<file path="config.mk">
export PLATFORM = ihp-sg13g2
export DESIGN_NAME = note_block_plotter_flat
export DESIGN_NICKNAME = d
export VERILOG_FILES = /design/src/rtl/note_block_plotter_if.sv /design/src/rtl/note_block_plotter.sv /design/src/flat_wrapper.sv
export SDC_FILE = /design/constraint.sdc
export NUM_CORES = 1
export LEC_CHECK = 0
export BUFFER_PORTS_ARGS = -buffer_cell sg13g2_buf_2
export CAP_MARGIN = 20
export CORE_ASPECT_RATIO = 1.75
export CORE_UTILIZATION = 45
export CTS_CLUSTER_DIAMETER = 150
export CTS_CLUSTER_SIZE = 4
export DETAILED_ROUTE_END_ITERATION = 7
export PLACE_DENSITY = 0.66
export SETUP_SLACK_MARGIN = 0.5
export SLEW_MARGIN = 10
export SYNTH_ARGS = -nofsm -noshare
export SYNTH_HDL_FRONTEND = slang
export SYNTH_SLANG_ARGS = --single-unit
</file>
<file path="constraint.sdc">
create_clock -name CLK -period 2.75 [get_ports CLK]
set_input_delay 0 -clock CLK [delete_from_list [all_inputs] [get_ports CLK]]
set_output_delay 0 -clock CLK [all_outputs]
set_load 0.02 [all_outputs]
</file>
<file path="src/rtl/note_block_plotter_if.sv">
// Pixel-plotter bus: frame request and note table in, registered pixel stream out.
// The master drives requests and observes pixels; the slave is the plotter.
interface note_block_plotter_if #(
  parameter int NUM_NOTES = 15
) ();

  logic                   start;
  logic                   mode;
  logic [NUM_NOTES*8-1:0] note_x;
  logic [NUM_NOTES*3-1:0] note_colour;
  logic [NUM_NOTES-1:0]   note_valid;
  logic [7:0]             out_x;
  logic [6:0]             out_y;
  logic [2:0]             colour;
  logic                   plot;
  logic                   busy;
  logic                   done;

  modport master (
    output start, mode, note_x, note_colour, note_valid,
    input  out_x, out_y, colour, plot, busy, done
  );

  modport slave (
    input  start, mode, note_x, note_colour, note_valid,
    output out_x, out_y, colour, plot, busy, done
  );

endinterface

</file>
<file path="src/rtl/note_block_plotter.sv">
// Draws one BLK_W x BLK_H block per valid note, or clears the whole screen, as a pixel stream.
// Optional feature macro NOTE_OUTLINE_EN: paints the block border white (3'b111).
module note_block_plotter #(
  parameter int         NUM_NOTES = 15,
  parameter int         BLK_W     = 4,
  parameter int         BLK_H     = 4,
  parameter int         NOTE_Y    = 110,
  parameter int         SCR_W     = 160,
  parameter int         SCR_H     = 120,
  parameter logic [2:0] BG_COLOUR = 3'b000
) (
  input logic CLK,
  input logic reset,
  note_block_plotter_if.slave bus
);

  localparam int IDX_W = (NUM_NOTES > 1) ? $clog2(NUM_NOTES) : 1;
  localparam int COL_W = (BLK_W > 1) ? $clog2(BLK_W) : 1;
  localparam int ROW_W = (BLK_H > 1) ? $clog2(BLK_H) : 1;

  localparam logic [IDX_W-1:0] IDX_LAST   = IDX_W'(NUM_NOTES - 1);
  localparam logic [COL_W-1:0] COL_LAST   = COL_W'(BLK_W - 1);
  localparam logic [ROW_W-1:0] ROW_LAST   = ROW_W'(BLK_H - 1);
  localparam logic [7:0]       CLR_X_LAST = 8'(SCR_W - 1);
  localparam logic [6:0]       CLR_Y_LAST = 7'(SCR_H - 1);

  typedef enum logic [1:0] {
    IDLE   = 2'd0,
    DRAW   = 2'd1,
    CLEAR  = 2'd2,
    FINISH = 2'd3
  } state_t;

  state_t                 state_q, state_d;
  logic                   mode_q, mode_d;
  logic [NUM_NOTES*8-1:0] note_x_q, note_x_d;
  logic [NUM_NOTES*3-1:0] note_colour_q, note_colour_d;
  logic [NUM_NOTES-1:0]   note_valid_q, note_valid_d;
  logic [IDX_W-1:0]       idx_q, idx_d;
  logic [COL_W-1:0]       col_q, col_d;
  logic [ROW_W-1:0]       row_q, row_d;
  logic [7:0]             clr_x_q, clr_x_d;
  logic [6:0]             clr_y_q, clr_y_d;
  logic [7:0]             out_x_q, out_x_d;
  logic [6:0]             out_y_q, out_y_d;
  logic [2:0]             colour_q, colour_d;
  logic                   plot_q, plot_d;
  logic                   done_q, done_d;

  logic [NUM_NOTES*8-1:0] src_x;
  logic [NUM_NOTES*3-1:0] src_colour;
  logic [NUM_NOTES-1:0]   src_valid;
  logic [7:0]             x_arr [NUM_NOTES];
  logic [2:0]             c_arr [NUM_NOTES];
  logic                   emit_draw;
  logic                   emit_clear;
  logic [8:0]             x_sum;
  logic [8:0]             y_sum;

  // The first pixel is produced on the start edge, before the note table is captured.
  always_comb begin
    src_x      = note_x_q;
    src_colour = note_colour_q;
    src_valid  = note_valid_q;
    if (state_q == IDLE) begin
      src_x      = bus.note_x;
      src_colour = bus.note_colour;
      src_valid  = bus.note_valid;
    end
    for (int i = 0; i < NUM_NOTES; i++) begin
      x_arr[i] = src_x[i*8 +: 8];
      c_arr[i] = src_colour[i*3 +: 3];
    end
  end

  always_comb begin
    state_d       = state_q;
    mode_d        = mode_q;
    note_x_d      = note_x_q;
    note_colour_d = note_colour_q;
    note_valid_d  = note_valid_q;
    idx_d         = idx_q;
    col_d         = col_q;
    row_d         = row_q;
    clr_x_d       = clr_x_q;
    clr_y_d       = clr_y_q;
    out_x_d       = out_x_q;
    out_y_d       = out_y_q;
    colour_d      = colour_q;
    plot_d        = 1'b0;
    done_d        = 1'b0;
    emit_draw     = 1'b0;
    emit_clear    = 1'b0;
    x_sum         = '0;
    y_sum         = '0;

    case (state_q)
      IDLE: begin
        if (bus.start) begin
          mode_d        = bus.mode;
          note_x_d      = bus.note_x;
          note_colour_d = bus.note_colour;
          note_valid_d  = bus.note_valid;
          idx_d         = '0;
          col_d         = '0;
          row_d         = '0;
          clr_x_d       = '0;
          clr_y_d       = '0;
          if (bus.mode) begin
            state_d    = CLEAR;
            emit_clear = 1'b1;
          end else begin
            state_d   = DRAW;
            emit_draw = 1'b1;
          end
        end
      end

      DRAW: begin
        // An invalid note occupies exactly one cycle, so it ends as soon as it starts.
        if (!src_valid[idx_q] || (col_q == COL_LAST && row_q == ROW_LAST)) begin
          if (idx_q == IDX_LAST) begin
            state_d = FINISH;
            done_d  = 1'b1;
          end else begin
            idx_d     = idx_q + IDX_W'(1);
            col_d     = '0;
            row_d     = '0;
            emit_draw = 1'b1;
          end
        end else if (col_q == COL_LAST) begin
          col_d     = '0;
          row_d     = row_q + ROW_W'(1);
          emit_draw = 1'b1;
        end else begin
          col_d     = col_q + COL_W'(1);
          emit_draw = 1'b1;
        end
      end

      CLEAR: begin
        if (clr_x_q == CLR_X_LAST && clr_y_q == CLR_Y_LAST) begin
          state_d = FINISH;
          done_d  = 1'b1;
        end else if (clr_x_q == CLR_X_LAST) begin
          clr_x_d    = '0;
          clr_y_d    = clr_y_q + 7'd1;
          emit_clear = 1'b1;
        end else begin
          clr_x_d    = clr_x_q + 8'd1;
          emit_clear = 1'b1;
        end
      end

      FINISH: begin
        state_d = IDLE;
      end

      default: begin
        state_d = IDLE;
      end
    endcase

    // Sums are 9 bits wide so blocks hanging off the right edge are clipped, not wrapped.
    if (emit_draw) begin
      x_sum    = {1'b0, x_arr[idx_d]} + 9'(col_d);
      y_sum    = 9'(NOTE_Y) + 9'(row_d);
      out_x_d  = x_sum[7:0];
      out_y_d  = y_sum[6:0];
      colour_d = c_arr[idx_d];
`ifdef NOTE_OUTLINE_EN
      if (col_d == '0 || col_d == COL_LAST || row_d == '0 || row_d == ROW_LAST) begin
        colour_d = 3'b111;
      end
`else
`endif
      plot_d   = src_valid[idx_d] && (x_sum < 9'(SCR_W)) && (y_sum < 9'(SCR_H));
    end

    if (emit_clear) begin
      out_x_d  = clr_x_d;
      out_y_d  = clr_y_d;
      colour_d = BG_COLOUR;
      plot_d   = 1'b1;
    end
  end

  always_ff @(posedge CLK or negedge reset) begin
    if (!reset) begin
      state_q       <= IDLE;
      mode_q        <= 1'b0;
      note_x_q      <= '0;
      note_colour_q <= '0;
      note_valid_q  <= '0;
      idx_q         <= '0;
      col_q         <= '0;
      row_q         <= '0;
      clr_x_q       <= '0;
      clr_y_q       <= '0;
      out_x_q       <= '0;
      out_y_q       <= '0;
      colour_q      <= '0;
      plot_q        <= 1'b0;
      done_q        <= 1'b0;
    end else begin
      state_q       <= state_d;
      mode_q        <= mode_d;
      note_x_q      <= note_x_d;
      note_colour_q <= note_colour_d;
      note_valid_q  <= note_valid_d;
      idx_q         <= idx_d;
      col_q         <= col_d;
      row_q         <= row_d;
      clr_x_q       <= clr_x_d;
      clr_y_q       <= clr_y_d;
      out_x_q       <= out_x_d;
      out_y_q       <= out_y_d;
      colour_q      <= colour_d;
      plot_q        <= plot_d;
      done_q        <= done_d;
    end
  end

  assign bus.out_x  = out_x_q;
  assign bus.out_y  = out_y_q;
  assign bus.colour = colour_q;
  assign bus.plot   = plot_q;
  assign bus.done   = done_q;
  assign bus.busy   = (state_q != IDLE);

endmodule

</file>
<file path="src/flat_wrapper.sv">
// flat-port wrapper written by rule: the top's interface ports become plain ports
module note_block_plotter_flat 
#(
  parameter int         NUM_NOTES = 15,
  parameter int         BLK_W     = 4,
  parameter int         BLK_H     = 4,
  parameter int         NOTE_Y    = 110,
  parameter int         SCR_W     = 160,
  parameter int         SCR_H     = 120,
  parameter logic [2:0] BG_COLOUR = 3'b000
)
  (CLK, reset, bus_start, bus_mode, bus_note_x, bus_note_colour, bus_note_valid, bus_out_x, bus_out_y, bus_colour, bus_plot, bus_busy, bus_done);
  note_block_plotter_if #(.NUM_NOTES(NUM_NOTES)) bus_i ();
  input logic CLK;
  input logic reset;
  input wire logic [$bits(bus_i.start)-1:0] bus_start;
  input wire logic [$bits(bus_i.mode)-1:0] bus_mode;
  input wire logic [$bits(bus_i.note_x)-1:0] bus_note_x;
  input wire logic [$bits(bus_i.note_colour)-1:0] bus_note_colour;
  input wire logic [$bits(bus_i.note_valid)-1:0] bus_note_valid;
  output wire logic [$bits(bus_i.out_x)-1:0] bus_out_x;
  output wire logic [$bits(bus_i.out_y)-1:0] bus_out_y;
  output wire logic [$bits(bus_i.colour)-1:0] bus_colour;
  output wire logic [$bits(bus_i.plot)-1:0] bus_plot;
  output wire logic [$bits(bus_i.busy)-1:0] bus_busy;
  output wire logic [$bits(bus_i.done)-1:0] bus_done;
  assign bus_i.start = bus_start;
  assign bus_i.mode = bus_mode;
  assign bus_i.note_x = bus_note_x;
  assign bus_i.note_colour = bus_note_colour;
  assign bus_i.note_valid = bus_note_valid;
  assign bus_out_x = bus_i.out_x;
  assign bus_out_y = bus_i.out_y;
  assign bus_colour = bus_i.colour;
  assign bus_plot = bus_i.plot;
  assign bus_busy = bus_i.busy;
  assign bus_done = bus_i.done;
  note_block_plotter #(.NUM_NOTES(NUM_NOTES), .BLK_W(BLK_W), .BLK_H(BLK_H), .NOTE_Y(NOTE_Y), .SCR_W(SCR_W), .SCR_H(SCR_H), .BG_COLOUR(BG_COLOUR)) u_core (.CLK(CLK), .reset(reset), .bus(bus_i));
endmodule
</file>
==> results.sh, run 1 <==
export IMPL_violations="max-fanout violations, negative setup slack"
export IMPL_layout_nets=2072
export IMPL_drt_iter0_markers=1060
export IMPL_grtUsageTotal_pct=11.87
export IMPL_clock_fmax_mhz=356.3
export IMPL_via_count=12704
export IMPL_fp_coreArea_mm2=0.05174
export IMPL_synthMostInstantiatedCell="dfrbpq_1"
export IMPL_startpoint_type="register"
export IMPL_setup_tns_final_ns=-0.1667
export IMPL_die_w_um=208.6
export IMPL_cts_max_path_buffers=3
export IMPL_numPortBuffers=204
export IMPL_setup_ws_ns=-0.05691
export IMPL_routed_wl_metal3_um=25430
export IMPL_drc_errors=0
export IMPL_cp_end_kind="register"
export IMPL_crit_path_cell_trace="nor2_2 > buf_8 > buf_8 > mux4_1 > nor3_2 > nor4_2 > buf_2 > or3_1 > nand2_2 > buf_1 > buf_1 > mux2_1 > o21ai_1 > or4_1 > a22oi_1 > o21ai_1 > buf_2 > o21ai_1 > nand2b_1 > o21ai_1"
export IMPL_p_leak_nw=1463
export IMPL_antenna_left=0
export IMPL_start_util_pct=45.86
export IMPL_place_congestion=0.5623
export IMPL_syn_avg_cell_area_um2=19.26
export IMPL_drt_wl_total_um=64190
export IMPL_reg2reg_from="u_core.state_q[1]"
export IMPL_setup_violations=5
export IMPL_synth_cell_types=38
export IMPL_arrival_ns=2.99
export IMPL_cts_clk_slew_worst_paths_ns=0.02
export IMPL_dp_hpwl_um=47230
export IMPL_wl_metal2_um=33810
export IMPL_reg2reg_to="u_core.bus.out_x[4]"
export IMPL_synth_top_area_share_pct=46.45
export IMPL_n_tap_cell=0
export IMPL_drv_fanout=1
export IMPL_grt_ovfl_total=0
export IMPL_rsz0062_at_grt="true"
export IMPL_h_tree_depth=4
export IMPL_place_ws_ns=-0.08649
export IMPL_n_fill_cell=2283
export IMPL_cts_root_buffer="buf_16"
export IMPL_powerDensity_mw_per_mm2=595.8
export IMPL_antenna_found_initial=0
export IMPL_relSlewSlack_pct=84.07
export IMPL_grt_max_degree=17
export IMPL_crit_end="u_core.bus.out_x[4]"
export IMPL_ir_worst_vdd_v=0.02389
export IMPL_reg2reg_slack_ns=-0.06
export IMPL_dieArea_mm2=0.07067
export IMPL_crit_path_frequent_cell="o21ai_1"
export IMPL_crit_required_ns=2.94
export IMPL_final_layout_size_suffix_gt1_share_pct=21.69
export IMPL_criticalPathCategory="register to register"
export IMPL_cts_buffers=74
export IMPL_maxCapViolations=0
export IMPL_ys_dominant_reg_cell="dfrbpq_1"
export IMPL_syn_inst=1232
export IMPL_worstHoldPathType="primary input to register"
export IMPL_critPathLaunch="u_core.state_q[1]"
export IMPL_final_cell_area_mm2=0.03412
export IMPL_finalCritPeriodShare_pct=102.1
export IMPL_vias_per_cell=6.704
export IMPL_clock_sinks=225
export IMPL_cts_tree="done"
export IMPL_ys_seq_elements=225
export IMPL_hold_viol_final=0
export IMPL_grt_pass1_vias=12655
export IMPL_rows=79
export IMPL_synth_area_leaders="dfrbpq_1 (46%), mux2_1 (17%), mux4_1 (7.4%)"
export IMPL_wl_per_cell_um=33.87
export IMPL_status="finished, violations left"
export IMPL_synthesis_area_mm2=0.02373
export IMPL_area_growth_pct=43.80
export IMPL_ys_top_cells_by_count="dfrbpq_1 (225), mux2_1 (216), o21ai_1 (116)"
export IMPL_io_pins=205
export IMPL_synth_warnings=1
export IMPL_clk_latency_ns=0.32
export IMPL_grt_pass1_wl_um=94670
export IMPL_crit_slowest_cell="nor4_2"
export IMPL_cp_max_fo=8
export IMPL_wl_metal4_um=4938
export IMPL_path_delay_family="simple AND/OR/NAND/NOR gates"
export IMPL_path_buf_inv=6
export IMPL_worst_pin_slew_ns=0.3993
export IMPL_hold_ws_ns=0.1596
export IMPL_drtPass1Iterations=5
export IMPL_ff2ff_path_depth=20
export IMPL_post_route_min_period_ns=2.807
export IMPL_synth_top_area_cell="dfrbpq_1"
export IMPL_path_depth=20
export IMPL_report_final_slew_viol_count=0
export IMPL_synth_nets=1416
export IMPL_fin_skew_ns=0.01473
export IMPL_post_dp_cell_area_mm2=0.02646
export IMPL_synth_seq_area_share_pct=46.45
export IMPL_die_h_um=338.8
export IMPL_diodes=0
export IMPL_slowest_delay_ns=0.30
metrics by stage:
stage	utilization, %	power [mW]	cells
floorplan	-	11.86	1232
global placement	51.14	13.63	1560
detailed placement	51.14	13.73	1560
CTS	65.15	19.94	1867
global route	65.95	21.12	1895
finish	65.95	20.33	1895
worst min path at each step:
stage	start	depth (start not counted)	endpoint	slack, ns
finish	bus_start	4	u_core.state_q[0]	0.16
CTS	bus_start	4	u_core.state_q[0]	0.14
detailed placement	bus_note_x[60]	3	u_core.note_x_q[60]	0.18
global placement	bus_note_x[60]	3	u_core.note_x_q[60]	0.17
global route	bus_start	4	u_core.state_q[0]	0.12
floorplan	reset	0	u_core.bus.colour[0]	0.1
power by group:
| part | internal, mW | switching (mW) |
|---|---|---|
| Clock | 4.26 | 1.46 |
| Combinational | 3.98 | 3.55 |
| Sequential | 6.51 | 0.569 |
cell families after synthesis:
family          share of synthesized area [%]
compound gates                          11.46
xor+xnor                               0.8564
buf+inv                                 5.475
flops                                   46.45
mux                                     23.90
simple gates                            11.86
what timing repair did:
action | 4_1_cts | 5_1_grt
pin swaps | 23 | 23
resized for setup | 50 | 42
setup buffers | 42 | 28
endpoints found under the hold margin | 184 | 0
hold buffers | 182 | 0
setup endpoints to repair | 28 | 44
registers in the layout (all words and copies together) (netlist names), 2 cells and up:
name                  flops
u_core.note_x_q         120
u_core.note_colour_q     45
u_core.note_valid_q      15
u_core.bus.out_x          8
u_core.clr_x_q            8
u_core.bus.out_y          7
u_core.clr_y_q            7
u_core.idx_q              4
u_core.bus.colour         3
u_core.col_q              2
u_core.row_q              2
u_core.state_q            2
worst min-delay path, stage by stage:
cell     delay [ns]
buf_2          0.13
buf_1          0.15
a21oi_1        0.09
o21ai_1        0.07
placed cells by master, fill, tap and decap left out, drive strengths merged, types with 8 or more instances in the layout:
cell type and instances:
buf 580, and2 14, nand3 41, nor3 39, a21o 26, a22oi 24, nand2b 29, dlygate4sd3 182
nand2 86, inv 56, nand4 9, dfrbpq 225, a21oi 54, nor2 54, mux4 46, or3 8
nor4 10, mux2 216, o21ai 116, a221oi 40
routing by layer:
| metal | part of all wire [%] | track usage [%] | up-vias |
|---|---|---|---|
| Metal5 | 0.022 | 0 | - |
| Metal4 | 7.7 | 1.094 | 4 |
| Metal3 | 40 | 16.79 | 624 |
| Metal2 | 53 | 30.84 | 6014 |
| Metal1 | - | - | 6062 |
area by class of cell:
cell class | instances | area (um^2) | area share, %
multi-input cells | 852 | 11510 | 33.73
flip-flops and latches | 225 | 11020 | 32.31
clock inverters | 2 | 12.70 | 0.03722
repair buffers | 681 | 7581 | 22.22
clock buffers | 81 | 3674 | 10.77
inverters | 54 | 321.1 | 0.9411
No activity file was read; power rests on OpenSTA's default activity.
==> inputs of run 2 (changes only) <==
--- a/config.mk
+++ b/config.mk
@@ -8,11 +8,10 @@
 export BUFFER_PORTS_ARGS = -buffer_cell sg13g2_buf_2
 export CAP_MARGIN = 20
 export CORE_ASPECT_RATIO = 1.75
-export CORE_UTILIZATION = 45
+export CORE_UTILIZATION = 30
 export CTS_CLUSTER_DIAMETER = 150
 export CTS_CLUSTER_SIZE = 4
 export DETAILED_ROUTE_END_ITERATION = 7
-export PLACE_DENSITY = 0.66
 export SETUP_SLACK_MARGIN = 0.5
 export SLEW_MARGIN = 10
 export SYNTH_ARGS = -nofsm -noshare
==> run 2 against run 1 <==
Net effect: the flow still finishes with violations (max-fanout violations, negative setup slack); die area is 43% higher; global-route usage shrank 3.0 points; clock skew decreased by 0.0023 ns; cell count grew 0.53%; non-clock buffer count is 10 higher; sequential share of layout area shrank 0.11 points; utilization shrank 22 points.
==> results.sh, run 2 (synthesis results as in run 1) <==
export IMPL_path_buf_inv=5
export IMPL_reg2reg_slack_ns=-0.21
export IMPL_grt_pass1_vias=12862
export IMPL_final_layout_size_suffix_gt1_share_pct=22.05
export IMPL_rows=98
export IMPL_instances_no_fill=1905
export IMPL_rsz0062_at_grt="true"
export IMPL_crit_required_ns=2.95
export IMPL_relSlewSlack_pct=83.67
export IMPL_io_pins=205
export IMPL_setup_ws_ns=-0.2103
export IMPL_ff2ff_path_depth=19
export IMPL_numPortBuffers=204
export IMPL_setup_violations=9
export IMPL_crit_end="u_core.bus.out_x[7]"
export IMPL_post_dp_cell_area_mm2=0.02660
export IMPL_drc_errors=0
export IMPL_crit_path_cell_trace="nor2_2 > buf_8 > mux2_1 > a22oi_1 > a221oi_1 > buf_2 > buf_1 > o21ai_1 > and2_2 > inv_8 > buf_16 > mux4_1 > a21oi_2 > a221oi_1 > a21o_1 > nand3_1 > nor3_2 > xnor2_1 > o21ai_1"
export IMPL_drt_wl_total_um=68280
export IMPL_reg2reg_from="u_core.state_q[1]"
export IMPL_vias_per_cell=6.716
export IMPL_clk_latency_ns=0.32
export IMPL_finalCoreUtilization_pct=43.57
export IMPL_startpoint_type="register"
export IMPL_arrival_ns=3.16
export IMPL_final_cell_area_mm2=0.03424
export IMPL_cts_tree="done"
export IMPL_place_congestion=0.5391
export IMPL_cts_max_path_buffers=3
export IMPL_drtPass1Iterations=5
export IMPL_clock_fmax_mhz=337.8
export IMPL_antenna_left=0
export IMPL_worstHoldPathType="primary input to asynchronous set/reset pin"
export IMPL_wl_per_cell_um=35.84
export IMPL_ir_worst_vdd_v=0.01310
export IMPL_totalPowerFinal_mw=20.60
export IMPL_worst_pin_slew_ns=0.4095
export IMPL_die_h_um=407.1
export IMPL_path_delay_family="compound AO/OA/AOI/OAI gates"
export IMPL_clock_sinks=225
export IMPL_cp_max_fo=7
export IMPL_powerDensity_mw_per_mm2=601.6
export IMPL_hold_ws_ns=0.1807
export IMPL_drt_iter0_markers=1101
export IMPL_grt_ovfl_total=0
export IMPL_reg2reg_to="u_core.bus.out_x[7]"
export IMPL_die_w_um=247.6
export IMPL_h_tree_depth=4
export IMPL_drv_fanout=1
export IMPL_status="finished, violations left"
export IMPL_report_final_slew_viol_count=0
export IMPL_cts_clk_slew_worst_paths_ns=0.02
export IMPL_grtUsageTotal_pct=8.826
export IMPL_final_common_cell="buf_2"
export IMPL_via_count=12794
export IMPL_maxCapViolations=0
export IMPL_largest_reg_flops=120
export IMPL_critPathLaunch="u_core.state_q[1]"
export IMPL_slowest_delay_ns=0.34
export IMPL_layout_nets=2082
export IMPL_fin_skew_ns=0.01238
export IMPL_top_regs="u_core.note_x_q (120), u_core.note_colour_q (45), u_core.note_valid_q (15)"
export IMPL_cts_buffers=74
export IMPL_n_tap_cell=0
export IMPL_post_route_min_period_ns=2.960
export IMPL_n_fill_cell=4519
export IMPL_path_depth=19
export IMPL_p_leak_nw=3105
export IMPL_finalCritPeriodShare_pct=107.6
export IMPL_start_util_pct=30.19
export IMPL_setup_tns_final_ns=-1.597
export IMPL_regMostFlops="u_core.note_x_q"
export IMPL_diodes=0
export IMPL_final_cell_mix="buf_2 (258), dfrbpq_1 (224), buf_1 (218)"
export IMPL_fp_coreArea_mm2=0.07859
export IMPL_grt_pass1_wl_um=99320
export IMPL_antenna_found_initial=0
export IMPL_hold_viol_final=0
export IMPL_cts_root_buffer="buf_16"
export IMPL_area_growth_pct=44.30
export IMPL_grt_max_degree=17
export IMPL_violations="max-fanout violations, negative setup slack"
export IMPL_cp_end_kind="register"
export IMPL_criticalPathCategory="register to register"
export IMPL_dieArea_mm2=0.1008
export IMPL_crit_slowest_cell="a221oi_1"
export IMPL_dp_cells=1586
export IMPL_dp_hpwl_um=52590
export IMPL_place_ws_ns=-0.3758
-- run 2: cell types whose count changed in the layout (fill, tap and decap cells not counted), sizes merged --
cell and delta:
buf +9, dlygate4sd3 +1
-- run 2: worst min-delay path by stage --
| stage | endpoint | slack, ns | cells past startpoint |
|---|---|---|---|
| 6_report | u_core.note_x_q[100] | 0.18 | 2 |
| 5_1_grt | u_core.note_x_q[100] | 0.13 | 2 |
| 4_1_cts | u_core.clr_x_q[4] | 0.10 | 4 |
| 3_5_place_dp | u_core.note_x_q[27] | 0.17 | 3 |
| 3_3_place_gp | u_core.note_x_q[74] | 0.17 | 3 |
| 2_1_floorplan | u_core.bus.colour[0] | 0.1 | 0 |
-- run 2: worst reg2reg max path: stages (launching register included) --
cell and delay [ns]:
dfrbpq_2 0.18, nor2_2 0.15, buf_8 0.14, mux2_1 0.18
a22oi_1 0.12, a221oi_1 0.16, buf_2 0.14, buf_1 0.07
o21ai_1 0.15, and2_2 0.20, inv_8 0.06, buf_16 0.08
mux4_1 0.15, a21oi_2 0.07, a221oi_1 0.34, a21o_1 0.21
nand3_1 0.13, nor3_2 0.12, xnor2_1 0.12, o21ai_1 0.06
-- run 2: area by class of cell --
type,count,area (um^2),area share (%)
Clock buffer,81,3674,10.73
Clock inverter,2,12.70,0.03709
Inverter,54,333.9,0.9749
Multi-Input combinational cell,852,11530,33.66
Sequential cell,225,11020,32.19
Timing Repair Buffer,691,7671,22.40
-- run 2: per-layer routing --
layer / global-route usage [%] / up-vias / wire (um)
Metal1: - / 6086 / -
Metal2: 22.73 / 6123 / 35100
Metal3: 12.41 / 579 / 27210
Metal4: 1.367 / 6 / 5895
Metal5: 0 / - / 78
-- run 2: report_power, final --
part | internal, mW | total [mW] | switching [mW]
Sequential | 6.51 | 7.09 | 0.582
Combinational | 4.11 | 7.77 | 3.66
Clock | 4.26 | 5.74 | 1.47
Total | 14.9 | 20.6 | 5.71
-- run 2: what timing repair did --
item | in CTS | in global routing
endpoints found under the hold margin | 182 | 0
pin swaps | 40 | 28
resized for setup | 69 | 38
setup endpoints to repair | 41 | 70
setup buffers | 38 | 15
hold buffers | 183 | 0
==> inputs of run 3 (changes only) <==
--- a/config.mk
+++ b/config.mk
@@ -7,11 +7,12 @@
 export LEC_CHECK = 0
 export BUFFER_PORTS_ARGS = -buffer_cell sg13g2_buf_2
 export CAP_MARGIN = 20
-export CORE_ASPECT_RATIO = 1.75
+export CORE_ASPECT_RATIO = 1.25
 export CORE_UTILIZATION = 30
 export CTS_CLUSTER_DIAMETER = 150
 export CTS_CLUSTER_SIZE = 4
 export DETAILED_ROUTE_END_ITERATION = 7
+export PLACE_DENSITY = 0.47
 export SETUP_SLACK_MARGIN = 0.5
 export SLEW_MARGIN = 10
 export SYNTH_ARGS = -nofsm -noshare
==> constraint.sdc (replaced) <==
create_clock -name CLK -period 3.3 [get_ports CLK]
set_input_delay 0 -clock CLK [delete_from_list [all_inputs] [get_ports CLK]]
set_output_delay 0 -clock CLK [all_outputs]
set_load 0.02 [all_outputs]
==> run 3 against run 2 <==
Net effect: the run ends with max-fanout violations unresolved; via count fell by 6.9%; fmax rose by 2.0%; setup slack improved by 0.61 ns; non-clock buffer count fell by 83; register-to-register slack improved by 0.61 ns; combinational power fell by 25%; clock skew fell by 0.0027 ns; clock power fell by 17%; critical path depth rose by 1; count of clock-buffer cells in the layout did not move; sequential share of layout area rose by 1.1 points; critical path type unchanged.
==> results.sh, run 3 (synthesis results as in run 1) <==
export IMPL_status="finished, violations left"
export IMPL_violations="max-fanout violations"
export IMPL_worst_pin_slew_ns=0.3900
export IMPL_cts_tree="done"
export IMPL_clock_fmax_mhz=344.5
export IMPL_dp_hpwl_um=52410
export IMPL_reg2reg_from="u_core.state_q[1]"
export IMPL_wl_per_cell_um=37.12
export IMPL_routed_wl_metal3_um=29690
export IMPL_io_pins=205
export IMPL_setup_ws_ns=0.3971
export IMPL_crit_slowest_cell="or4_1"
export IMPL_place_congestion=0.5302
export IMPL_clk_latency_ns=0.31
export IMPL_place_ws_ns=0.1696
export IMPL_wl_metal4_um=2113
export IMPL_finalCritPeriodShare_pct=87.97
export IMPL_criticalPathCategory="register to register"
export IMPL_die_w_um=286.6
export IMPL_drv_fanout=1
export IMPL_rsz0062_at_grt="true"
export IMPL_grt_pass1_wl_um=98700
export IMPL_numPortBuffers=204
export IMPL_crit_path_frequent_cell="buf_2"
export IMPL_clockPowerShare_pct=28.9
export IMPL_startpoint_type="register"
export IMPL_drc_errors=0
export IMPL_arrival_ns=3.09
export IMPL_p_int_mw=11.96
export IMPL_grt_ovfl_total=0
export IMPL_regMostFlops="u_core.note_x_q"
export IMPL_die_h_um=349.5
export IMPL_crit_required_ns=3.49
export IMPL_cts_buffers=74
export IMPL_start_util_pct=30.50
export IMPL_drt_wl_total_um=67630
export IMPL_largest_reg_flops=120
export IMPL_drtPass1Iterations=7
export IMPL_p_leak_nw=3092
export IMPL_slowest_delay_ns=0.27
export IMPL_final_cell_mix="buf_2 (235), dfrbpq_1 (222), mux2_1 (216)"
export IMPL_powerDensity_mw_per_mm2=499.7
export IMPL_diodes=0
export IMPL_maxCapViolations=0
export IMPL_vias_per_cell=6.536
export IMPL_relSlewSlack_pct=84.44
export IMPL_report_final_slew_viol_count=0
export IMPL_clock_sinks=225
export IMPL_finalCoreUtilization_pct=42.59
export IMPL_cts_root_buffer="buf_16"
export IMPL_area_growth_pct=39.67
export IMPL_cts_clk_slew_worst_paths_ns=0.02
export IMPL_setup_violations=0
export IMPL_setup_tns_final_ns=0
export IMPL_h_tree_depth=4
export IMPL_min_delay_start="bus_note_x[28]"
export IMPL_layout_nets=1999
export IMPL_antenna_found_initial=0
export IMPL_post_route_min_period_ns=2.903
export IMPL_cts_max_path_buffers=3
export IMPL_ir_worst_vdd_v=0.01203
export IMPL_via_count=11908
export IMPL_critPathLaunch="u_core.state_q[1]"
export IMPL_wl_metal2_um=35830
export IMPL_grt_max_degree=17
export IMPL_antenna_left=0
export IMPL_drt_iter0_markers=694
export IMPL_crit_path_cell_trace="nor2_2 > buf_2 > buf_8 > buf_2 > mux4_1 > nor3_1 > nor4_2 > or3_1 > a221oi_1 > buf_2 > buf_8 > and3_1 > a221oi_1 > or4_1 > a22oi_1 > o21ai_1 > nor3_2 > buf_1 > nor4_2 > or2_1"
export IMPL_power_switching_mw=4.601
export IMPL_cp_end_kind="register"
export IMPL_grt_pass1_vias=12692
export IMPL_p_sw_share_pct=27.78
export IMPL_fin_skew_ns=0.009638
export IMPL_dieArea_mm2=0.1001
export IMPL_worstHoldPathType="primary input to register"
export IMPL_grtUsageTotal_pct=8.832
export IMPL_final_common_cell="buf_2"
export IMPL_share_comb_of_total_power_pct=35.4
export IMPL_fp_coreArea_mm2=0.07781
export IMPL_n_tap_cell=0
export IMPL_final_layout_size_suffix_gt1_share_pct=19.70
export IMPL_cp_max_fo=7
export IMPL_hold_viol_final=0
export IMPL_power_frac_seq_pct=35.7
export IMPL_rows=82
export IMPL_top_regs="u_core.note_x_q (120), u_core.note_colour_q (45), u_core.note_valid_q (15)"
-- run 3: per-stage QoR --
stage          power (mW)  instance area (um^2)  hold WS (ns)  cells
5_1_grt             17.33                 33140        0.1939   1822
4_1_cts             16.53                 32980        0.1946   1810
6_report            16.56                 33140        0.2421   1822
3_3_place_gp        11.42                 25960        0.1719   1517
2_1_floorplan       9.861                 23730       0.09557   1232
3_5_place_dp        11.42                 25960        0.1753   1517
-- run 3: per-layer routing --
layer	GRT usage [%]	share of wire [%]	vias up
Metal3	13.88	44	303
Metal1	-	-	5913
Metal4	0.03808	3.1	0
Metal2	22.12	53	5692
Metal5	0	0	-
-- run 3: power by group through the flow --
stage                     sequential, mW  combinational (mW)  clock (mW)
after global placement              5.91                5.50           0
after CTS                           5.91                5.80        4.82
after global routing                6.01                6.36        4.96
final                               5.91                5.86        4.79
after floorplan                     5.78                4.08           0
after detailed placement            5.92                5.50           0
-- run 3: cell type report --
cell class | instances | area (um^2)
multi-input combinational | 852 | 11460
timing repair buffer | 608 | 6650
sequential | 225 | 11030
clock inverter | 2 | 12.70
inverter | 54 | 321.1
fill | 4560 | 44670
clock buffer | 81 | 3674
-- run 3: worst max-delay path, delay by kind of cell, from the launching register on --
| family | cells | cell delay, ns |
|---|---|---|
| AND/OR/NAND/NOR | 9 | 1.24 |
| flip-flops | 1 | 0.18 |
| buffers and inverters | 6 | 0.65 |
| AO/OA/AOI/OAI | 4 | 0.51 |
| multiplexers | 1 | 0.21 |
-- run 3: final timing paths --
path	endpoint	slack (ns)	cells past startpoint
max	u_core.bus.plot	0.40	20
min	u_core.note_x_q[28]	0.24	4
max reg2reg	u_core.bus.plot	0.40	20
min reg2reg	u_core.bus.out_y[5]	0.29	2
max in group asynchronous	u_core.note_colour_q[26]	1.90	6
min in group asynchronous	u_core.note_x_q[116]	0.31	2
-- run 3: timing repair --
item / 4_1_cts / 5_1_grt
endpoints found under the hold margin: 185 / 0
hold buffers: 183 / 0
pin swaps: 25 / 16
setup endpoints to repair: 11 / 16
setup buffers: 27 / 12
gates resized for setup: 36 / 16
